[src/rtl/multicycle_control.sv]
// Main control FSM for the multicycle MIPS datapath: sequences fetch, decode,
// execute, memory and writeback one state per clock and drives the 15-bit control word.
module multicycle_control #(
  parameter logic [2:0] ALU_ADD = 3'b010,
  parameter logic [2:0] ALU_SUB = 3'b110,
  parameter logic [2:0] ALU_AND = 3'b000,
  parameter logic [2:0] ALU_OR  = 3'b001,
  parameter logic [2:0] ALU_SLT = 3'b111
) (
  input  logic        clk,
  input  logic        reset,
  input  logic [5:0]  opcode,
  input  logic [5:0]  funct,
  input  logic        zero,
  output logic [14:0] controls,
  output logic [3:0]  state,
  output logic        instr_done,
  output logic        illegal
);

  typedef enum logic [3:0] {
    S_FETCH    = 4'd0,
    S_DECODE   = 4'd1,
    S_MEMADR   = 4'd2,
    S_MEMRD    = 4'd3,
    S_MEMWB    = 4'd4,
    S_MEMWR    = 4'd5,
    S_EXECUTE  = 4'd6,
    S_ALUWB    = 4'd7,
    S_BRANCH   = 4'd8,
    S_ADDIEXEC = 4'd9,
    S_ADDIWB   = 4'd10,
    S_JUMP     = 4'd11
  } state_e;

  localparam logic [5:0] OP_LW    = 6'b100011;
  localparam logic [5:0] OP_SW    = 6'b101011;
  localparam logic [5:0] OP_RTYPE = 6'b000000;
  localparam logic [5:0] OP_BEQ   = 6'b000100;
  localparam logic [5:0] OP_ADDI  = 6'b001000;
  localparam logic [5:0] OP_J     = 6'b000010;

  localparam logic [5:0] FN_ADD = 6'b100000;
  localparam logic [5:0] FN_SUB = 6'b100010;
  localparam logic [5:0] FN_AND = 6'b100100;
  localparam logic [5:0] FN_OR  = 6'b100101;
  localparam logic [5:0] FN_SLT = 6'b101010;

  state_e     state_q, state_d;
  logic [5:0] opcode_q, opcode_d;
  logic [5:0] funct_q, funct_d;
  logic       funct_ok;
  logic [2:0] alu_sel;

  // Legality of the live funct, used while the instruction is still in DECODE.
  always_comb begin
    unique case (funct)
      FN_ADD, FN_SUB, FN_AND, FN_OR, FN_SLT: funct_ok = 1'b1;
      default:                               funct_ok = 1'b0;
    endcase
  end

  // EXECUTE sees only the captured funct, so a changing IR cannot disturb it.
  always_comb begin
    unique case (funct_q)
      FN_SUB:  alu_sel = ALU_SUB;
      FN_AND:  alu_sel = ALU_AND;
      FN_OR:   alu_sel = ALU_OR;
      FN_SLT:  alu_sel = ALU_SLT;
      default: alu_sel = ALU_ADD;
    endcase
  end

  always_comb begin
    // NOTE: every variable gets a default before the case so no latch is inferred.
    state_d  = S_FETCH;
    opcode_d = opcode_q;
    funct_d  = funct_q;
    unique case (state_q)
      S_FETCH: state_d = S_DECODE;
      S_DECODE: begin
        opcode_d = opcode;
        funct_d  = funct;
        unique case (opcode)
          OP_LW, OP_SW: state_d = S_MEMADR;
          OP_RTYPE:     state_d = funct_ok ? S_EXECUTE : S_FETCH;
          OP_BEQ:       state_d = S_BRANCH;
          OP_ADDI:      state_d = S_ADDIEXEC;
          OP_J:         state_d = S_JUMP;
          default:      state_d = S_FETCH;
        endcase
      end
      S_MEMADR:   state_d = (opcode_q == OP_SW) ? S_MEMWR : S_MEMRD;
      S_MEMRD:    state_d = S_MEMWB;
      S_EXECUTE:  state_d = S_ALUWB;
      S_ADDIEXEC: state_d = S_ADDIWB;
      default:    state_d = S_FETCH;
    endcase
  end

  always_ff @(posedge clk or posedge reset) begin
    // NOTE: sequential state uses non-blocking assignments so every flop samples pre-edge values.
    if (reset) begin
      state_q  <= S_FETCH;
      opcode_q <= '0;
      funct_q  <= '0;
    end else begin
      state_q  <= state_d;
      opcode_q <= opcode_d;
      funct_q  <= funct_d;
    end
  end

  always_comb begin
    controls   = '0;
    instr_done = 1'b0;
    illegal    = 1'b0;
    unique case (state_q)
      S_FETCH:  controls = 15'h0851;
      S_DECODE: begin
        controls = 15'h00D0;
        unique case (opcode)
          OP_LW, OP_SW, OP_BEQ, OP_ADDI, OP_J: illegal = 1'b0;
          OP_RTYPE: illegal = ~funct_ok;
          default:  illegal = 1'b1;
        endcase
      end
      S_MEMADR: controls = 15'h4090;
      S_MEMRD:  controls = 15'h0200;
      S_MEMWB: begin
        controls   = 15'h2100;
        instr_done = 1'b1;
      end
      S_MEMWR: begin
        controls   = 15'h0600;
        instr_done = 1'b1;
      end
      S_EXECUTE: controls = 15'h4000 | {9'b0, alu_sel, 3'b000};
      S_ALUWB: begin
        controls   = 15'h1100;
        instr_done = 1'b1;
      end
      // Branch target already sits in ALUOut; zero gates PCEn directly.
      S_BRANCH: begin
        controls   = 15'h4032 | {14'b0, zero};
        instr_done = 1'b1;
      end
      S_ADDIEXEC: controls = 15'h4090;
      S_ADDIWB: begin
        controls   = 15'h0100;
        instr_done = 1'b1;
      end
      S_JUMP: begin
        controls   = 15'h0005;
        instr_done = 1'b1;
      end
      default: controls = '0;
    endcase
  end

  assign state = state_q;

endmodule

[config.mk]
export PLATFORM = ihp-sg13g2
export DESIGN_NAME = multicycle_control
export DESIGN_NICKNAME = d
export VERILOG_FILES = /design/src/rtl/multicycle_control.sv
export SDC_FILE = /design/constraint.sdc
export NUM_CORES = 1
export LEC_CHECK = 0
export BUFFER_PORTS_ARGS = -buffer_cell sg13g2_buf_2
export CORE_ASPECT_RATIO = 1.4
export CORE_MARGIN = 24
export CORE_UTILIZATION = 26
export CTS_CLUSTER_DIAMETER = 80
export DETAILED_ROUTE_END_ITERATION = 8
export SKIP_CTS_REPAIR_TIMING = 1
export SYNTH_ARGS = -nofsm -noshare
export SYNTH_HDL_FRONTEND = slang
export SYNTH_SLANG_ARGS = --single-unit
[constraint.sdc]
create_clock -name clk -period 1.1 [get_ports clk]
set_input_delay 0.11 -clock clk [delete_from_list [all_inputs] [get_ports clk]]
set_output_delay 0.11 -clock clk [all_outputs]
set_load 0.03 [all_outputs]
==> report_table.html, run 1 <==
<table>
<tr><th>Metric</th><th>Value</th></tr>
<tr><th colspan="2">Cells and area</th></tr>
<tr><td>Number of fillers in the final layout</td><td>approximately 480</td></tr>
<tr><td>Final std cell area, no fill</td><td>2590 sq um</td></tr>
<tr><td>Ant. Diodes</td><td>0</td></tr>
<tr><td>Fraction of final layout cells sized beyond drive strength 1</td><td>between 30% and 40%</td></tr>
<tr><td>Area used by multi-input combinational logic</td><td>1030 sq um</td></tr>
<tr><td>Util after Layout</td><td>35.9%</td></tr>
<tr><td>Reg area</td><td>roughly 790 sq um</td></tr>
<tr><td>Area overhead of the layout relative to synthesis</td><td>31.1%</td></tr>
<tr><td>Nets</td><td>roughly 200</td></tr>
<tr><th colspan="2">Detailed routing</th></tr>
<tr><td>Via/cell ratio</td><td>5.70</td></tr>
<tr><td>Residual DRC</td><td>0</td></tr>
<tr><td>Wirelength per Cell</td><td>roughly 25 um</td></tr>
<tr><td>Metal3 WL post-DR</td><td>around 2.2 mm</td></tr>
<tr><td>Post-Route WL</td><td>roughly 4.4 mm</td></tr>
<tr><td>Remaining antenna violation count</td><td>0</td></tr>
<tr><td>Initial DRC count</td><td>32</td></tr>
<tr><td>Detail Route Metal4 WL</td><td>86 um</td></tr>
<tr><td>Overall via count from detail_route</td><td>1020</td></tr>
<tr><td>Wl on Metal2</td><td>2.13 mm</td></tr>
<tr><td>Iteration count of the initial detailed-routing pass</td><td>4</td></tr>
<tr><th colspan="2">Synthesis</th></tr>
<tr><td>Yosys cell types</td><td>32</td></tr>
<tr><td>Top cell type's share of synthesized area</td><td>39.6%</td></tr>
<tr><td>Post-synthesis average cell area</td><td>16.8 sq um</td></tr>
<tr><td>Top cells by instance count after synthesis</td><td>dfrbpq_1, mux2_1, o21ai_1, nand2_1, nor3_1</td></tr>
<tr><td>Seq/Total Area, Yosys</td><td>between 30% and 40%</td></tr>
<tr><td>Post-Synthesis Cells</td><td>118</td></tr>
<tr><td>YS warnings</td><td>1</td></tr>
<tr><td>Cell type with the highest aggregate area in the netlist</td><td>dfrbpq_1</td></tr>
<tr><td>Most common cell in the synthesized netlist</td><td>dfrbpq_1</td></tr>
<tr><td>Ys flop type</td><td>dfrbpq_1</td></tr>
<tr><td>Main area contributors after synthesis</td><td>dfrbpq_1, mux2_1, buf_16</td></tr>
<tr><td>Number of synthesized register bits</td><td>16</td></tr>
<tr><td>Net count after synthesis</td><td>between 100 and 150</td></tr>
<tr><td>Cell Area, Synth</td><td>1980 sq um</td></tr>
<tr><th colspan="2">Placed design</th></tr>
<tr><td>Final weighted congestion in routability-driven placement</td><td>0.514</td></tr>
<tr><td>Number of buffer cells added on primary ports</td><td>35</td></tr>
<tr><td>Area after DPL</td><td>2280 sq um</td></tr>
<tr><td>Half-perimeter wire length after placement</td><td>3.59 mm</td></tr>
<tr><td>Minimum setup slack after placement</td><td>around 79 ps</td></tr>
<tr><th colspan="2">Worst setup path</th></tr>
<tr><td>Buffering stage count on the worst path with inverters included</td><td>2</td></tr>
<tr><td>Capturing instance or port of the critical path</td><td>controls[3]</td></tr>
<tr><td>Data required time at the worst endpoint</td><td>between 900 and 1000 ps</td></tr>
<tr><td>Worst Path Max Fanout</td><td>7</td></tr>
<tr><td>Library cell contributing the largest single delay on the critical path</td><td>dfrbpq_2</td></tr>
<tr><td>Cell Chain, Critical Path</td><td>nand2b_2, nor2_2, inv_2, nor4_2, buf_2</td></tr>
<tr><td>Source of the worst register-to-register timing path</td><td>state[2]$_DFF_PP0_</td></tr>
<tr><td>Depth of the most critical reg-to-reg path</td><td>5</td></tr>
<tr><td>Kind of end point of the critical path</td><td>output pin</td></tr>
<tr><td>Cell type group with the largest total delay on the critical path</td><td>simple AND/OR/NAND/NOR gates</td></tr>
<tr><td>CP Launch Point</td><td>state[0]$_DFF_PP0_</td></tr>
<tr><td>Category of the worst setup path launch point</td><td>flop</td></tr>
<tr><td>Worst setup slack for register-to-register paths</td><td>200 ps</td></tr>
<tr><td>Worst setup path class</td><td>reg2out</td></tr>
<tr><td>CP max stage delay</td><td>210 ps</td></tr>
<tr><td>R2R Path End</td><td>opcode_q[0]$_DFFE_PP0P_</td></tr>
<tr><td>Worst EP arrival</td><td>970 ps</td></tr>
<tr><td>Number of cells on the critical path</td><td>5</td></tr>
<tr><th colspan="2">Global routing</th></tr>
<tr><td>First-pass GRT wire length</td><td>~6.3 mm</td></tr>
<tr><td>Global routing usage summed across all routing layers</td><td>3.17%</td></tr>
<tr><td>Remaining global-route overflow</td><td>0</td></tr>
<tr><td>Vias in the first global route</td><td>1002</td></tr>
<tr><td>Initial antenna violation count</td><td>0</td></tr>
<tr><td>Pin count of the biggest net entering global routing</td><td>9</td></tr>
<tr><th colspan="2">Status</th></tr>
<tr><td>Outcome</td><td>finished clean</td></tr>
<tr><th colspan="2">Clock tree</th></tr>
<tr><td>Clock tree sinks</td><td>16</td></tr>
<tr><td>Clock tree root buffer cell</td><td>buf_4</td></tr>
<tr><td>Largest buffer count on any clock path</td><td>2</td></tr>
<tr><td>Worst-path clk slew</td><td>30 ps</td></tr>
<tr><td>Number of buffers inserted during clock tree synthesis</td><td>5</td></tr>
<tr><td>CTS tree</td><td>built</td></tr>
<tr><td>Worst skew pair latency</td><td>180 ps</td></tr>
<tr><td>CTS H-Tree Depth</td><td>2</td></tr>
<tr><th colspan="2">Floorplan</th></tr>
<tr><td>Inserted tap cell count</td><td>0</td></tr>
<tr><td>Core area</td><td>7220 sq um</td></tr>
<tr><td>Boundary pin count</td><td>36</td></tr>
<tr><td>Floorplan die area</td><td>18400 sq um</td></tr>
<tr><td>Width of the chip</td><td>122 um</td></tr>
<tr><td>Effective utilization at floorplan</td><td>27.4%</td></tr>
<tr><td>Die Y</td><td>151 um</td></tr>
<tr><td>Row cnt</td><td>26</td></tr>
<tr><th colspan="2">Pwr</th></tr>
<tr><td>Total power divided by cell area</td><td>1180 nW/um^2</td></tr>
<tr><td>Worst ir drop on vdd</td><td>7700 uV</td></tr>
<tr><td>LEAKAGE</td><td>303 nW</td></tr>
<tr><th colspan="2">STA</th></tr>
<tr><td>Share of the cycle needed by the critical path after routing</td><td>98.0%</td></tr>
<tr><td>Final setup skew</td><td>1.76 ps</td></tr>
<tr><td>Setup repair after global routing missed its margin</td><td>yes</td></tr>
<tr><td>Count of pins over their slew limit</td><td>0</td></tr>
<tr><td>Worst relative slew slack</td><td>92.9%</td></tr>
<tr><td>Worst Setup Slack, final</td><td>22.1 ps</td></tr>
<tr><td>Maximum achievable frequency</td><td>between 900 and 1000 MHz</td></tr>
<tr><td>Fin crit period</td><td>1080 ps</td></tr>
<tr><td>Number of failing hold endpoints at the final stage</td><td>0</td></tr>
<tr><td>Worst slew pin tran</td><td>about 180 ps</td></tr>
<tr><td>Pins over their fanout limit</td><td>0</td></tr>
<tr><td>Final setup vio count</td><td>0</td></tr>
<tr><td>Final-layout setup total negative slack</td><td>0 ps</td></tr>
<tr><th colspan="2">Worst hold path</th></tr>
<tr><td>Type of the worst min-delay path</td><td>in2reg</td></tr>
<tr><td>Hold Path Depth</td><td>2</td></tr>
<tr><th colspan="2">Job</th></tr>
<tr><td>Number of max-cap violations</td><td>0</td></tr>
</table>
[routing by layer]
| layer | global-route usage, % | vias to the layer above | share of wire [%] |
|---|---|---|---|
| Metal5 | 0 | - | 0 |
| Metal4 | 0 | 0 | 1.9 |
| Metal3 | 5.82 | 15 | 50 |
| Metal2 | 6.90 | 455 | 48 |
| Metal1 | - | 550 | - |
[metrics by stage]
step | cells | power (mW) | hold WS [ps]
floorplan | 118 | 2.33 | 232
global placement | 159 | 2.57 | 279
detailed placement | 159 | 2.58 | 280
CTS | 164 | 2.87 | 118
global route | 179 | 3.25 | 116
finish | 179 | 3.07 | 125
[worst min path at each step]
stage | startpoint | endpoint | slack [ps]
after floorplan | opcode[1] | opcode_q[1]$_DFFE_PP0P_ | 230
after global placement | opcode_q[1]$_DFFE_PP0P_ | opcode_q[1]$_DFFE_PP0P_ | 280
after detailed placement | opcode_q[1]$_DFFE_PP0P_ | opcode_q[1]$_DFFE_PP0P_ | 280
after CTS | funct[4] | funct_q[4]$_DFFE_PP0P_ | 120
after global routing | funct[5] | funct_q[5]$_DFFE_PP0P_ | 120
final | funct[4] | funct_q[4]$_DFFE_PP0P_ | 130
[placed cells by master (no fill, tap or decap), drive strengths merged, types with 4 or more instances in the layout]
cell    instances
nor2b           4
nor2            7
nand2b          8
nor3            8
nor4            5
nand2           8
inv             9
buf            67
dfrbpq         16
and2            5
o21ai           9
mux2           11
[kinds of logic after synthesis]
| logic type | count (synthesis) | synth area share [%] |
|---|---|---|
| compound gates | 18 | 9.44 |
| xor+xnor | 3 | 2.20 |
| buf+inv | 15 | 11.0 |
| flops | 16 | 39.6 |
| mux | 11 | 10.1 |
| simple gates | 55 | 27.7 |
[flip-flops by register name, summed over array words and instances, names as in the netlist]
| register | flops |
|---|---|
| funct_q | 6 |
| state | 4 |
| opcode_q | 6 |
[power breakdown]
group | switching (mW) | total [mW] | internal [mW]
Sequential | 0.131 | 1.30 | 1.17
Clock | 0.121 | 0.287 | 0.166
Combinational | 0.731 | 1.48 | 0.751
Total | 0.983 | 3.07 | 2.08
[layout make-up]
| type | count | share of cell area (%) |
|---|---|---|
| flip-flops and latches | 16 | 30.6 |
| multi-input cells | 87 | 39.6 |
| inverters | 9 | 2.73 |
| repair buffers | 62 | 24.3 |
| clock buffers | 5 | 2.80 |
Power figures use the tool's default switching activity.
==> run 2: changes to the inputs <==
--- a/config.mk
+++ b/config.mk
@@ -12,4 +12,5 @@
 export CTS_CLUSTER_DIAMETER = 80
 export DETAILED_ROUTE_END_ITERATION = 8
+export PLACE_DENSITY = 0.44
 export SKIP_CTS_REPAIR_TIMING = 1
 export SYNTH_ARGS = -nofsm -noshare
==> constraint.sdc (replaced) <==
create_clock -name clk -period 1.1 [get_ports clk]
set_input_delay 0.165 -clock clk [delete_from_list [all_inputs] [get_ports clk]]
set_output_delay 0.165 -clock clk [all_outputs]
set_load 0.03 [all_outputs]
==> report_table.html, run 2 (synthesized netlist as in run 1, its figures left out) <==
<table>
<tr><th>Metric</th><th>Value</th></tr>
<tr><th colspan="2">Detailed routing</th></tr>
<tr><td>Post-Route WL</td><td>a little under 5 mm</td></tr>
<tr><td>Initial DRC count</td><td>48</td></tr>
<tr><td>Overall via count from detail_route</td><td>996</td></tr>
<tr><td>Iteration count of the initial detailed-routing pass</td><td>4</td></tr>
<tr><td>Wirelength per Cell</td><td>27.1 um</td></tr>
<tr><td>Via/cell ratio</td><td>between 5 and 6</td></tr>
<tr><td>Residual DRC</td><td>0</td></tr>
<tr><td>Remaining antenna violation count</td><td>0</td></tr>
<tr><th colspan="2">Clock tree</th></tr>
<tr><td>CTS H-Tree Depth</td><td>2</td></tr>
<tr><td>Clock tree sinks</td><td>16</td></tr>
<tr><td>Clock tree root buffer cell</td><td>buf_4</td></tr>
<tr><td>Largest buffer count on any clock path</td><td>2</td></tr>
<tr><td>Number of buffers inserted during clock tree synthesis</td><td>5</td></tr>
<tr><td>CTS tree</td><td>built</td></tr>
<tr><td>Worst-path clk slew</td><td>30 ps</td></tr>
<tr><td>Worst skew pair latency</td><td>180 ps</td></tr>
<tr><th colspan="2">Job</th></tr>
<tr><td>Number of max-cap violations</td><td>0</td></tr>
<tr><th colspan="2">Pwr</th></tr>
<tr><td>Worst ir drop on vdd</td><td>around 6000 uV</td></tr>
<tr><td>LEAKAGE</td><td>around 300 nW</td></tr>
<tr><td>Total power divided by cell area</td><td>1210 nW/um^2</td></tr>
<tr><td>Overall Power</td><td>3.13 mW</td></tr>
<tr><th colspan="2">Floorplan</th></tr>
<tr><td>Row cnt</td><td>26</td></tr>
<tr><td>Die Y</td><td>151 um</td></tr>
<tr><td>Floorplan die area</td><td>about 18000 sq um</td></tr>
<tr><td>Inserted tap cell count</td><td>0</td></tr>
<tr><td>Width of the chip</td><td>122 um</td></tr>
<tr><td>Core area</td><td>~7200 sq um</td></tr>
<tr><td>Effective utilization at floorplan</td><td>27.4%</td></tr>
<tr><td>Boundary pin count</td><td>36</td></tr>
<tr><th colspan="2">STA</th></tr>
<tr><td>Worst Setup Slack, final</td><td>-26.8 ps</td></tr>
<tr><td>Worst slew pin tran</td><td>between 150 and 200 ps</td></tr>
<tr><td>Worst relative slew slack</td><td>93.6%</td></tr>
<tr><td>Fin crit period</td><td>1130 ps</td></tr>
<tr><td>Setup repair after global routing missed its margin</td><td>yes</td></tr>
<tr><td>Number of failing hold endpoints at the final stage</td><td>0</td></tr>
<tr><td>Pins over their fanout limit</td><td>0</td></tr>
<tr><td>Final setup vio count</td><td>3</td></tr>
<tr><td>Final setup skew</td><td>between 3 and 4 ps</td></tr>
<tr><td>Worst hold slack</td><td>approximately 180 ps</td></tr>
<tr><td>Maximum achievable frequency</td><td>887 MHz</td></tr>
<tr><td>Count of pins over their slew limit</td><td>0</td></tr>
<tr><td>Share of the cycle needed by the critical path after routing</td><td>102%</td></tr>
<tr><th colspan="2">Cells and area</th></tr>
<tr><td>Area overhead of the layout relative to synthesis</td><td>31.1%</td></tr>
<tr><td>Final std cell area, no fill</td><td>around 2600 sq um</td></tr>
<tr><td>Number of fillers in the final layout</td><td>483</td></tr>
<tr><td>Reg area</td><td>795 sq um</td></tr>
<tr><td>Ant. Diodes</td><td>0</td></tr>
<tr><td>Fraction of final layout cells sized beyond drive strength 1</td><td>42.7%</td></tr>
<tr><td>Nets</td><td>195</td></tr>
<tr><td>Most common cell after layout, fill and taps aside</td><td>buf_2</td></tr>
<tr><td>Area used by multi-input combinational logic</td><td>1040 sq um</td></tr>
<tr><td>Most frequent cells in the layout</td><td>buf_2, buf_1, mux2_1, buf_4, dfrbpq_1</td></tr>
<tr><th colspan="2">Worst hold path</th></tr>
<tr><td>Hold Path Depth</td><td>2</td></tr>
<tr><td>Type of the worst min-delay path</td><td>in2reg</td></tr>
<tr><th colspan="2">Placed design</th></tr>
<tr><td>Area after DPL</td><td>roughly 2300 sq um</td></tr>
<tr><td>Half-perimeter wire length after placement</td><td>4.03 mm</td></tr>
<tr><td>Number of buffer cells added on primary ports</td><td>35</td></tr>
<tr><td>Final weighted congestion in routability-driven placement</td><td>around 0.5</td></tr>
<tr><th colspan="2">Global routing</th></tr>
<tr><td>Initial antenna violation count</td><td>0</td></tr>
<tr><td>Pin count of the biggest net entering global routing</td><td>9</td></tr>
<tr><td>First-pass GRT wire length</td><td>6.99 mm</td></tr>
<tr><td>Global routing usage summed across all routing layers</td><td>3.52%</td></tr>
<tr><td>Remaining global-route overflow</td><td>0</td></tr>
<tr><td>Vias in the first global route</td><td>1092</td></tr>
<tr><th colspan="2">Worst setup path</th></tr>
<tr><td>Depth of the most critical reg-to-reg path</td><td>6</td></tr>
<tr><td>Data required time at the worst endpoint</td><td>940 ps</td></tr>
<tr><td>Worst EP arrival</td><td>960 ps</td></tr>
<tr><td>Category of the worst setup path launch point</td><td>flop</td></tr>
<tr><td>Kind of end point of the critical path</td><td>output pin</td></tr>
<tr><td>Worst Path Max Fanout</td><td>6</td></tr>
<tr><td>Worst setup path class</td><td>reg2out</td></tr>
<tr><th colspan="2">Status</th></tr>
<tr><td>Failing checks</td><td>negative setup slack</td></tr>
<tr><td>Outcome</td><td>finished, violations left</td></tr>
</table>
[run 2: cell types whose count changed in the layout (fill, tap and decap cells not counted), sizes merged]
cell  before  now
buf       67   66
[run 2: metal layers]
metal   GRT usage (%)  vias to the layer above  part of all wire [%]  wire length, um
Metal5              0                        -                     0                0
Metal4              0                        0                   1.3               64
Metal3           6.06                       10                    46             2220
Metal2           8.18                      437                    53             2530
Metal1              -                      549                     -                -
[run 2: area by class of cell]
| cell class | count | area share, % |
|---|---|---|
| Multi-Input combinational cell | 87 | 40.1 |
| Sequential cell | 16 | 30.6 |
| Timing Repair Buffer | 61 | 23.7 |
| Clock buffer | 5 | 2.80 |
| Inverter | 9 | 2.73 |
[run 2: final timing paths]
path / from / to / slack [ps]
min in group asynchronous: reset / funct_q[1]$_DFFE_PP0P_ / 310
hold reg to reg: opcode_q[1]$_DFFE_PP0P_ / opcode_q[1]$_DFFE_PP0P_ / 300
max in group asynchronous: reset / opcode_q[2]$_DFFE_PP0P_ / 590
setup / recovery: state[3]$_DFF_PP0_ / controls[0] / -30
setup reg to reg: state[2]$_DFF_PP0_ / opcode_q[5]$_DFFE_PP0P_ / 80
hold / removal: funct[4] / funct_q[4]$_DFFE_PP0P_ / 180
[run 2: metrics by stage]
step / worst slack (ps) / cells / TNS (ps) / util, %
3_3_place_gp: 68.9 / 160 / 0 / 31.5
2_1_floorplan: -72.3 / 118 / -72.3 / -
4_1_cts: -143 / 165 / -797 / 32.5
5_1_grt: -98.2 / 178 / -503 / 35.9
3_5_place_dp: 59.8 / 160 / 0 / 31.5
6_report: -26.8 / 178 / -53.4 / 35.9
[run 2: power breakdown]
part	internal, mW	switching (mW)
Clock	0.166	0.127
Combinational	0.776	0.746
Sequential	1.17	0.146
Total	2.11	1.02
[run 2: critical path, cell delays in order, from the launching register on]
cell      delay (ps)
dfrbpq_2         230
buf_8            100
nand2b_2          50
nor3_2           120
and2_1           100
or3_1             70
buf_4            110
==> run 3: changes to the inputs <==
- MAX_ROUTING_LAYER: default -> Metal4
==> report_table.html, run 3 (synthesized netlist as in run 1, its figures left out) <==
<table>
<tr><th>Metric</th><th>Value</th></tr>
<tr><th colspan="2">Cells and area</th></tr>
<tr><td>Fraction of final layout cells sized beyond drive strength 1</td><td>between 40% and 50%</td></tr>
<tr><td>Most common cell after layout, fill and taps aside</td><td>buf_2</td></tr>
<tr><td>Reg area</td><td>795 sq um</td></tr>
<tr><td>Area overhead of the layout relative to synthesis</td><td>31.1%</td></tr>
<tr><td>Number of standard cells in the layout, taps in and fillers out</td><td>between 150 and 200</td></tr>
<tr><td>Number of fillers in the final layout</td><td>483</td></tr>
<tr><td>Nets</td><td>195</td></tr>
<tr><td>Ant. Diodes</td><td>0</td></tr>
<tr><td>Most frequent cells in the layout</td><td>buf_2, buf_1, mux2_1, buf_4, dfrbpq_1</td></tr>
<tr><td>Area used by multi-input combinational logic</td><td>around 1000 sq um</td></tr>
<tr><td>Util after Layout</td><td>35.9%</td></tr>
<tr><th colspan="2">STA</th></tr>
<tr><td>Fin crit period</td><td>1130 ps</td></tr>
<tr><td>Worst Setup Slack, final</td><td>-27.7 ps</td></tr>
<tr><td>Share of the cycle needed by the critical path after routing</td><td>103%</td></tr>
<tr><td>Worst relative slew slack</td><td>a little over nine tenths</td></tr>
<tr><td>Final setup vio count</td><td>3</td></tr>
<tr><td>Maximum achievable frequency</td><td>887 MHz</td></tr>
<tr><td>Final setup skew</td><td>~3.3 ps</td></tr>
<tr><td>Count of pins over their slew limit</td><td>0</td></tr>
<tr><td>Number of failing hold endpoints at the final stage</td><td>0</td></tr>
<tr><td>Pins over their fanout limit</td><td>0</td></tr>
<tr><td>Setup repair after global routing missed its margin</td><td>yes</td></tr>
<tr><td>Worst slew pin tran</td><td>between 150 and 200 ps</td></tr>
<tr><td>Worst hold slack</td><td>182 ps</td></tr>
<tr><th colspan="2">Global routing</th></tr>
<tr><td>Pin count of the biggest net entering global routing</td><td>9</td></tr>
<tr><td>Initial antenna violation count</td><td>0</td></tr>
<tr><td>First-pass GRT wire length</td><td>approximately 7.0 mm</td></tr>
<tr><td>Global routing usage summed across all routing layers</td><td>around 4.8%</td></tr>
<tr><td>Vias in the first global route</td><td>1101</td></tr>
<tr><td>Remaining global-route overflow</td><td>0</td></tr>
<tr><th colspan="2">Status</th></tr>
<tr><td>Outcome</td><td>finished, violations left</td></tr>
<tr><td>Failing checks</td><td>negative setup slack</td></tr>
<tr><th colspan="2">Worst setup path</th></tr>
<tr><td>Cell Chain, Critical Path</td><td>buf_8, nand2b_2, nor3_2, and2_1, or3_1, buf_4</td></tr>
<tr><td>Worst Path Max Fanout</td><td>6</td></tr>
<tr><td>Library cell contributing the largest single delay on the critical path</td><td>dfrbpq_2</td></tr>
<tr><td>CP max stage delay</td><td>around 230 ps</td></tr>
<tr><td>Worst EP arrival</td><td>960 ps</td></tr>
<tr><td>Worst setup path class</td><td>reg2out</td></tr>
<tr><td>Kind of end point of the critical path</td><td>output pin</td></tr>
<tr><td>Buffering stage count on the worst path with inverters included</td><td>2</td></tr>
<tr><td>Cell type group with the largest total delay on the critical path</td><td>simple AND/OR/NAND/NOR gates</td></tr>
<tr><td>Data required time at the worst endpoint</td><td>940 ps</td></tr>
<tr><td>Number of cells on the critical path</td><td>6</td></tr>
<tr><td>Category of the worst setup path launch point</td><td>flop</td></tr>
<tr><td>Depth of the most critical reg-to-reg path</td><td>6</td></tr>
<tr><th colspan="2">Floorplan</th></tr>
<tr><td>Inserted tap cell count</td><td>0</td></tr>
<tr><td>Floorplan die area</td><td>18400 sq um</td></tr>
<tr><td>Effective utilization at floorplan</td><td>about 27%</td></tr>
<tr><td>Row cnt</td><td>26</td></tr>
<tr><td>Core area</td><td>7220 sq um</td></tr>
<tr><td>Boundary pin count</td><td>36</td></tr>
<tr><td>Die Y</td><td>between 150 and 200 um</td></tr>
<tr><td>Width of the chip</td><td>approximately 120 um</td></tr>
<tr><th colspan="2">Clock tree</th></tr>
<tr><td>Largest buffer count on any clock path</td><td>2</td></tr>
<tr><td>Worst skew pair latency</td><td>180 ps</td></tr>
<tr><td>CTS tree</td><td>built</td></tr>
<tr><td>Number of buffers inserted during clock tree synthesis</td><td>5</td></tr>
<tr><td>Clock tree sinks</td><td>16</td></tr>
<tr><td>CTS H-Tree Depth</td><td>2</td></tr>
<tr><td>Worst-path clk slew</td><td>30 ps</td></tr>
<tr><td>Clock tree root buffer cell</td><td>buf_4</td></tr>
<tr><th colspan="2">Pwr</th></tr>
<tr><td>Total power divided by cell area</td><td>1210 nW/um^2</td></tr>
<tr><td>LEAKAGE</td><td>about 300 nW</td></tr>
<tr><td>Worst ir drop on vdd</td><td>5940 uV</td></tr>
<tr><td>Overall Power</td><td>between 3 and 4 mW</td></tr>
<tr><th colspan="2">Placed design</th></tr>
<tr><td>Half-perimeter wire length after placement</td><td>between 4 and 5 mm</td></tr>
<tr><td>Final weighted congestion in routability-driven placement</td><td>around 0.63</td></tr>
<tr><td>Number of buffer cells added on primary ports</td><td>35</td></tr>
<tr><td>Placed Cells incl. Taps</td><td>160</td></tr>
<tr><th colspan="2">Detailed routing</th></tr>
<tr><td>Wirelength per Cell</td><td>roughly 27 um</td></tr>
<tr><td>Remaining antenna violation count</td><td>0</td></tr>
<tr><td>Iteration count of the initial detailed-routing pass</td><td>4</td></tr>
<tr><td>Via/cell ratio</td><td>roughly 5.5</td></tr>
<tr><td>Initial DRC count</td><td>35</td></tr>
<tr><td>Residual DRC</td><td>0</td></tr>
<tr><td>Post-Route WL</td><td>about 4.8 mm</td></tr>
<tr><td>Overall via count from detail_route</td><td>987</td></tr>
<tr><th colspan="2">Worst hold path</th></tr>
<tr><td>Hold Path Depth</td><td>2</td></tr>
<tr><td>Type of the worst min-delay path</td><td>in2reg</td></tr>
<tr><th colspan="2">Job</th></tr>
<tr><td>Number of max-cap violations</td><td>0</td></tr>
</table>
-- run 3: cell counts in the layout (fill, tap and decap cells not counted) --
No cell type changed its count.
-- run 3: cell type report --
class | instances | area share (%)
Multi-Input combinational cell | 87 | 40.1
Sequential cell | 16 | 30.6
Timing Repair Buffer | 61 | 23.7
Clock buffer | 5 | 2.80
Inverter | 9 | 2.73
-- run 3: path summary, 6_finish.rpt --
| path | slack, ps | start | endpoint |
|---|---|---|---|
| worst min-delay path | 180 | funct[4] | funct_q[4]$_DFFE_PP0P_ |
| max in group asynchronous | 590 | reset | opcode_q[2]$_DFFE_PP0P_ |
| worst min register to register | 300 | opcode_q[1]$_DFFE_PP0P_ | opcode_q[1]$_DFFE_PP0P_ |
| worst max-delay path | -30 | state[3]$_DFF_PP0_ | controls[0] |
| min in group asynchronous | 300 | reset | funct_q[1]$_DFFE_PP0P_ |
| worst max register to register | 80 | state[2]$_DFF_PP0_ | funct_q[2]$_DFFE_PP0P_ |
-- run 3: per-stage QoR --
| step | setup slack, ps | setup TNS, ps | area, sq um |
|---|---|---|---|
| 2_1_floorplan | -72.3 | -72.3 | 2000 |
| 3_5_place_dp | 59.8 | 0 | 2270 |
| 5_1_grt | -98.2 | -503 | 2590 |
| 6_report | -27.7 | -46.6 | 2590 |
| 3_3_place_gp | 68.9 | 0 | 2270 |
| 4_1_cts | -143 | -797 | 2350 |
-- run 3: where the power goes --
group,internal [mW],total (mW),switching [mW]
Clock,0.166,0.292,0.125
Sequential,1.17,1.32,0.147
Combinational,0.776,1.52,0.743
Total,2.11,3.13,1.02
-- run 3: worst reg2reg max path, stage delays in order (launching register included) --
cell and delay [ps]:
dfrbpq_2 210, inv_4 40, nand4_1 170, buf_1 110
buf_2 120, buf_4 120, mux2_1 140
-- run 3: metal layers --
metal | wire (um) | GRT usage (%) | up-vias
Metal1 | - | - | 551
Metal2 | 2490 | 8.18 | 426
Metal3 | 2220 | 6.08 | 10
Metal4 | 98 | 0 | 0
Metal5 | 0 | - | -
